`src/rtl/ac_bank.sv`:
```
// ac_bank: bank of NUM_ACC N-bit accumulators with flags and multi-cycle shifter.
// Optional macro AC_SAT_EN: saturating increment/decrement.
module ac_bank #(
  parameter int N       = 12,
  parameter int NUM_ACC = 4,
  parameter int SELW    = $clog2(NUM_ACC),
  parameter int SHW     = $clog2(N) + 1
) (
  input  logic            clk,
  input  logic            rst_n,
  input  logic [SELW-1:0] acc_sel,
  input  logic [N-1:0]    datain,
  input  logic [N-1:0]    alu_out,
  input  logic            alu_to_ac,
  input  logic            write_en,
  input  logic            clr_en,
  input  logic            inc_en,
  input  logic            dec_en,
  input  logic            shift_start,
  input  logic            shift_dir,
  input  logic            shift_arith,
  input  logic [SHW-1:0]  shift_amt,
  input  logic            r_cap_en,
  output logic [N-1:0]    dataout,
  output logic [N-1:0]    r_out,
  output logic            zero_flag,
  output logic            carry_flag,
  output logic            busy,
  output logic            done
);

  typedef enum logic {IDLE, SHIFT} state_t;

  localparam logic [SELW:0]  NACC = (SELW+1)'(NUM_ACC);
  localparam logic [SHW-1:0] NMAX = SHW'(N);

  state_t          state;
  logic [N-1:0]    acc [NUM_ACC];
  logic [SELW-1:0] sh_sel;
  logic            sh_dir;
  logic            sh_arith;
  logic [SHW-1:0]  sh_cnt;

  logic            sel_ok;
  logic [N-1:0]    cur;
  logic            wr;
  logic [N-1:0]    res;
  logic            cy;
  logic [SHW-1:0]  amt_c;
  logic [N-1:0]    sh_val;
  logic [N-1:0]    sh_next;
  logic            sh_out;

  assign sel_ok  = {1'b0, acc_sel} < NACC;
  assign cur     = sel_ok ? acc[acc_sel] : '0;
  assign dataout = cur;
  assign amt_c   = (shift_amt > NMAX) ? NMAX : shift_amt;

  // Single-cycle op select; first match wins, the rest are dropped.
  always_comb begin
    wr  = 1'b0;
    res = cur;
    cy  = 1'b0;
    if (alu_to_ac) begin
      wr  = 1'b1;
      res = alu_out;
    end else if (write_en) begin
      wr  = 1'b1;
      res = datain;
    end else if (clr_en) begin
      wr  = 1'b1;
      res = '0;
    end else if (inc_en) begin
      wr  = 1'b1;
      cy  = &cur;
`ifdef AC_SAT_EN
      res = (&cur) ? cur : cur + 1'b1;
`else
      res = cur + 1'b1;
`endif
    end else if (dec_en) begin
      wr  = 1'b1;
      cy  = ~|cur;
`ifdef AC_SAT_EN
      res = (~|cur) ? cur : cur - 1'b1;
`else
      res = cur - 1'b1;
`endif
    end
  end

  always_comb begin
    sh_val = acc[sh_sel];
    if (sh_dir) begin
      sh_out  = sh_val[0];
      sh_next = {sh_arith & sh_val[N-1], sh_val[N-1:1]};
    end else begin
      sh_out  = sh_val[N-1];
      sh_next = {sh_val[N-2:0], 1'b0};
    end
  end

  always_ff @(posedge clk or negedge rst_n) begin
    if (!rst_n) begin
      state      <= IDLE;
      for (int i = 0; i < NUM_ACC; i++) acc[i] <= '0;
      r_out      <= '0;
      zero_flag  <= 1'b0;
      carry_flag <= 1'b0;
      busy       <= 1'b0;
      done       <= 1'b0;
      sh_sel     <= '0;
      sh_dir     <= 1'b0;
      sh_arith   <= 1'b0;
      sh_cnt     <= '0;
    end else begin
      done <= 1'b0;
      if (r_cap_en) r_out <= datain;
      unique case (state)
        IDLE: begin
          if (sel_ok && wr) begin
            acc[acc_sel] <= res;
            zero_flag    <= (res == '0);
            carry_flag   <= cy;
          end else if (sel_ok && shift_start) begin
            if (amt_c == '0) begin
              done <= 1'b1;
            end else begin
              sh_sel   <= acc_sel;
              sh_dir   <= shift_dir;
              sh_arith <= shift_arith;
              sh_cnt   <= amt_c;
              busy     <= 1'b1;
              state    <= SHIFT;
            end
          end
        end
        SHIFT: begin
          acc[sh_sel] <= sh_next;
          carry_flag  <= sh_out;
          sh_cnt      <= sh_cnt - 1'b1;
          if (sh_cnt == SHW'(1)) begin
            zero_flag <= (sh_next == '0);
            busy      <= 1'b0;
            done      <= 1'b1;
            state     <= IDLE;
          end
        end
        default: state <= IDLE;
      endcase
    end
  end

endmodule

```
`config.mk`:
```
export PLATFORM = ihp-sg13g2
export DESIGN_NAME = ac_bank
export DESIGN_NICKNAME = d
export VERILOG_FILES = /design/src/rtl/ac_bank.sv
export SDC_FILE = /design/constraint.sdc
export NUM_CORES = 1
export LEC_CHECK = 0
export BUFFER_PORTS_ARGS = -buffer_cell sg13g2_buf_2
export CORE_UTILIZATION = 30
export DETAILED_ROUTE_END_ITERATION = 7
export PLACE_DENSITY_LB_ADDON = 0.1
export SLEW_MARGIN = 30
export SYNTH_ARGS = -nofsm -noshare
export SYNTH_HDL_FRONTEND = slang
export SYNTH_SLANG_ARGS = --single-unit
```
`constraint.sdc`:
```
create_clock -name clk -period 2.5 [get_ports clk]
set_input_delay 0.125 -clock clk [delete_from_list [all_inputs] [get_ports clk]]
set_output_delay 0.125 -clock clk [all_outputs]
set_load 0.005 [all_outputs]
```
### After elaboration in Yosys (flattened, before gate mapping)

Index checks and enable logic that the tools add are counted.

* $add $sub $neg: 3
* magnitude comparators: 5
* equal/unequal tests: 6
* multiplexer cells: 56
* bitwise gates (word level): 6
* reductions and logical operators: 12

Operator list (count)
* $mux 12: 12
* $bwmux 48: 2
* $pmux 48 s2: 1
* $bmux 12 s2: 2
* $demux 12 s2: 2
* $mux 48: 1
* $mux 1: 26
* $logic_not 12->1: 2
* $mux 5: 4
* $add 12x1->12 const B: 1
* $reduce_and 12->1: 1
* $reduce_or 12->1: 1
* $sub 12x1->12 const B: 1
* $pmux 1 s2: 5
* $pmux 5 s2: 1
* $ne 2x2->1 const B: 4
* $reduce_and 4->1: 2
* $ge 3x3->1 const B: 2
* $lt 3x1->1 const B: 2
* $not 2->3: 2
* $eq 5x1->1 const B: 1
* $gt 5x4->1 const B: 1
* $logic_not 5->1: 1
* $sub 5x1->5 const B: 1
* 7 further kinds: 10

* register bits: 74
* bits of input ports: 42
* output and inout bits: 28
* word-level logic and storage cells: 102

### Depth between registers and ports, before layout

* word-level depth: 13
* mapped depth: 12
* gate-level depth less buffers: 8

### Least setup slack after synthesis

Ideal clock, no wire load.

* kind: input -> register
* start: input acc_sel[0]
* end: register zero_flag
* library setup time: 0.117 ns
* data arrival time: 1.601 ns
* required time: 2.383 ns
* slack: 0.782 ns
* stages on the path: 10
* path buffers: 2
* cells stage by stage: buf_16 > mux4_1 > buf_4 > nor4_1 > nand4_1 > mux2_1 > mux2_1 > a221oi_1 > nor2b_1 > a21o_1

* cells in the longest elaborated chain, start to end: 13
* elaborated cells between the ends (all ways): 14
* classes of those cells: 2 x add/sub; 10 x mux; 1 x bitwise; 1 x reduce/logical

Ends and longest elaborated chain
* from (decl): line 11 `input logic [SELW-1:0] acc_sel,`
* $not 2->3 (implied by the code) (*): line 55 `assign cur = sel_ok ? acc[acc_sel] : '0;`
* $bmux 12 s2 (*): line 55
* $mux 12 (implied by the code) (*) (2 in series): line 55
* named net dataout[4]: line 24 `output logic [N-1:0] dataout,`
* $sub 12x1->12: line 87 `res = cur - 1'b1;`
* $mux 12: line 81 `end else if (dec_en) begin`
* $mux 12 (*): line 73 `end else if (inc_en) begin`
* $mux 12 (*): line 70 `end else if (clr_en) begin`
* $mux 12 (*): line 67 `end else if (write_en) begin`
* $mux 12 (*): line 64 `if (alu_to_ac) begin`
* $logic_not 12->1 (*): line 123 `zero_flag <= (res == '0);`
* $mux 1 (*): line 121 `if (sel_ok && wr) begin`
* $pmux 1 s2 (*): line 119 `unique case (state)`
* to (signal assigned): line 123
* to (signal assigned): line 143 `zero_flag <= (sh_next == '0);`
* to (decl): line 26 `output logic zero_flag,`

Mark *: on every way through the listed nets, which the timed path passes. The rest lies on a longest branch. The select of a mux whose other input is x is not followed.
A chain may end at the register's enable or synchronous reset.

### Worst setup path after layout

* start: register acc[4] (netlist name)
* end: register acc[47] (netlist name)

* cells in the longest elaborated chain, start to end: 12
* elaborated cells between the ends (all ways): 13
* classes of those cells: 2 x add/sub; 11 x mux

Ends and longest elaborated chain
* from (decl): line 38 `logic [N-1:0] acc [NUM_ACC];`
* from (signal, indexed assignment): line 122 `acc[acc_sel] <= res;`
* from (signal, indexed assignment): line 139 `acc[sh_sel] <= sh_next;`
* $bmux 12 s2 (*): line 55
* $mux 12 (implied by the code) (*) (2 in series): line 55
* $sub 12x1->12: line 87
* $mux 12: line 81
* $mux 12 (*): line 73
* $mux 12 (*): line 70
* $mux 12 (*): line 67
* $mux 12 (*): line 64
* $bwmux 48 (*): line 122
* $mux 48 (*): line 121
* $pmux 48 s2 (*): line 119

Mark *: on every way between the ends. The rest lies on a longest branch, timed or not. The select of a mux whose other input is x is not followed.

==> metrics <==
# resized after CTS=0; hold buffer count at cts=0; Sink Count=74; register area share after synthesis=42.34%; ANT cells=0; slowest cell delay on critical path=0.33 ns; Final Hold Viols=0; end point of the critical path=acc[47]; top achievable clock speed=509.9 MHz; crit-path cells=mux4_1 > nor4_1 > nand4_1 > mux2_1 > mux2_1 > a221oi_1 > buf_1 > nand2b_1 > a22oi_1; final hold slack=0.02438 ns; initial antenna violation count=0; H-tree depth=4; crit end category=register; synth cell count leaders=74 x dfrbpq_1, 58 x o21ai_1, 55 x a22oi_1; CP delay by family, top=multiplexers; Core Area=roughly 0.028 mm^2; DIE HEIGHT=around 200 um; Avg Inst Size Synth=17.37 um^2; crit path time final=between 1.5 and 2 ns; Synth Cell Area=0.008564 mm^2; outcome=finished with violations; post-route setup TNS=0 ns; die area=0.04160 mm^2; Crit. Startpoint=acc[4]; reg2reg end=acc[47]; Hold WC Path Type=in2reg; number of global-route vias before repair=around 4500; R2R cell count=9; failing checks=max-fanout violations; WP data required=2.67 ns; Tapcells=0; Mapped Nets=535; cell with the most instances after synthesis=dfrbpq_1; dpl cells=574; I/O Pins=70; setup bufs post-CTS=0; Worst path depth=9; Port Buffers=69; cell mode on critical path=mux2_1; Slowest-stage cell, CP=mux4_1; DRT iter0 DRCs=287; Reg-to-Reg Start=acc[4]; routed wire length=22910 um; Cells after Synth=493; area delta synth->final=16.72%; setup-violating endpoint count in the final report=0; clock skew=around 0.0050 ns; #FFs+latches synth=74; Crit Path Class=reg2reg; clock-pin slew on the worst setup and hold paths=0.03 ns; die extent in x=204.0 um; Max FO, Critical Path=7; DRC Markers=0; placed cell areas=approximately 0.0092 mm^2; nets=638; largest net degree at the start of global routing=17; Leak Pwr=between 1 and 1.5 uW; dpl hpwl=18070 um; max-fanout violation count=1; Root Driver=buf_8; Final Non-Filler Cells=600; RSZ-0062 raised after global routing=no; Area contributors post-synth=dfrbpq_1 42%, mux4_1 11%, a22oi_1 7.0%; Tot GR Track Use=between 7 and 8%; grt total ovfl=0; Worst slew margin=78.92%; Overall Power=between 5000 and 6000 uW; Layout Cell Area excl Fill=0.009996 mm^2; Yosys cell types=32; initial core utilization=30.56%; Synth warnings=1; latest clock arrival within the worst-skew pair=around 0.30 ns; first-pass GRT wire length=around 34000 um; clock buffer depth=2; crit start category=register; CTS tree=done; reg2reg setup slack=0.54 ns; fin. max-slew vios=0; share of cells above drive strength 1=16.00%; Site Rows=44; power per standard cell area=~540 mW/mm^2; DR WL/cell=38.19 um; routability cong.=around 0.49; Inserted Clock Buffers=17; Synth area leader=dfrbpq_1; Max VDD drop=around 9.2 mV; Post-synth top flop=dfrbpq_1; remaining antenna violation count=0; final worst path period share=78.44%; Max Cap Viol=0; TritonRoute pass-1 iters=4; DR vias=~4300; Tightest Pin Transition=0.5286 ns; top cell type's share of synthesized area=a little over two fifths; Worst Path Buf+Inv=1; crit path DAT=about 2.1 ns; Avg Vias per Cell=approximately 7.2
[cells in the final DEF (no fill, tap or decap), types with 4 or more instances in the layout]
cell	instances
mux2_1	28
a22oi_1	55
dfrbpq_1	74
nor4_1	5
nand2b_1	13
xnor2_1	6
nor2_1	15
nand2_1	32
inv_1	34
a221oi_1	9
o21ai_1	58
xor2_1	4
a21oi_1	17
a21o_1	4
mux4_1	24
and3_1	6
nand3_1	10
buf_1	49
nand3b_1	6
nand4_1	5
nor2b_1	11
nor3_1	13
buf_2	74
and2_1	18
buf_16	16
[per-layer routing]
layer   vias to the layer above  wire length (um)  global-route usage, %
Metal5                        -                45                      0
Metal4                        5               787                0.04283
Metal3                      115             10640                  12.59
Metal2                     2100             11440                  17.67
Metal1                     2108                 -                      -
[sequential cells by signal (all words and copies together) (netlist names), 2 cells and up]
signal / count
acc: 48
r_out: 12
sh_cnt: 5
sh_sel: 2
[layout make-up]
type                    count  area [um^2]
inverters                  28        152.4
flip-flops and latches     74         3625
multi-input cells         347         4331
clock inverters             6        32.66
clock buffers              17        749.3
fillers                  1805        18030
repair buffers            128         1105
[how the worst min path moves through the flow]
stage	from	slack (ns)	depth (start not counted)	to
global route	datain[2]	0.004	2	r_out[2]
finish	datain[6]	0.02	2	r_out[6]
detailed placement	busy	0.29	2	busy
global placement	busy	0.29	2	busy
CTS	shift_arith	0.0006	2	sh_arith
floorplan	rst_n	0.22	0	acc[0]
[report_power, final]
group / total [uW] / switching [uW] / internal, uW
Combinational: 1600 / 900 / 699
Sequential: 2440 / 238 / 2200
Clock: 1380 / 415 / 964
Total: 5420 / 1550 / 3870
[logic make-up (layout without fill, tap and decap cells)]
family	count (synthesis)	in the layout	share of synthesized area, %
compound gates	143	143	17.03
flops	74	74	42.34
mux	54	54	17.08
simple gates	140	140	14.75
buf+inv	72	179	7.099
xor+xnor	10	10	1.695
[per-stage QoR]
stage	util, %	setup WS, ns
after detailed placement	32.71	0.2760
after CTS	35.50	0.5009
after global placement	32.71	0.2857
final	35.67	0.5390
after global routing	35.67	0.3663
after floorplan	-	0.7819
No activity file was read; power rests on OpenSTA's default activity.
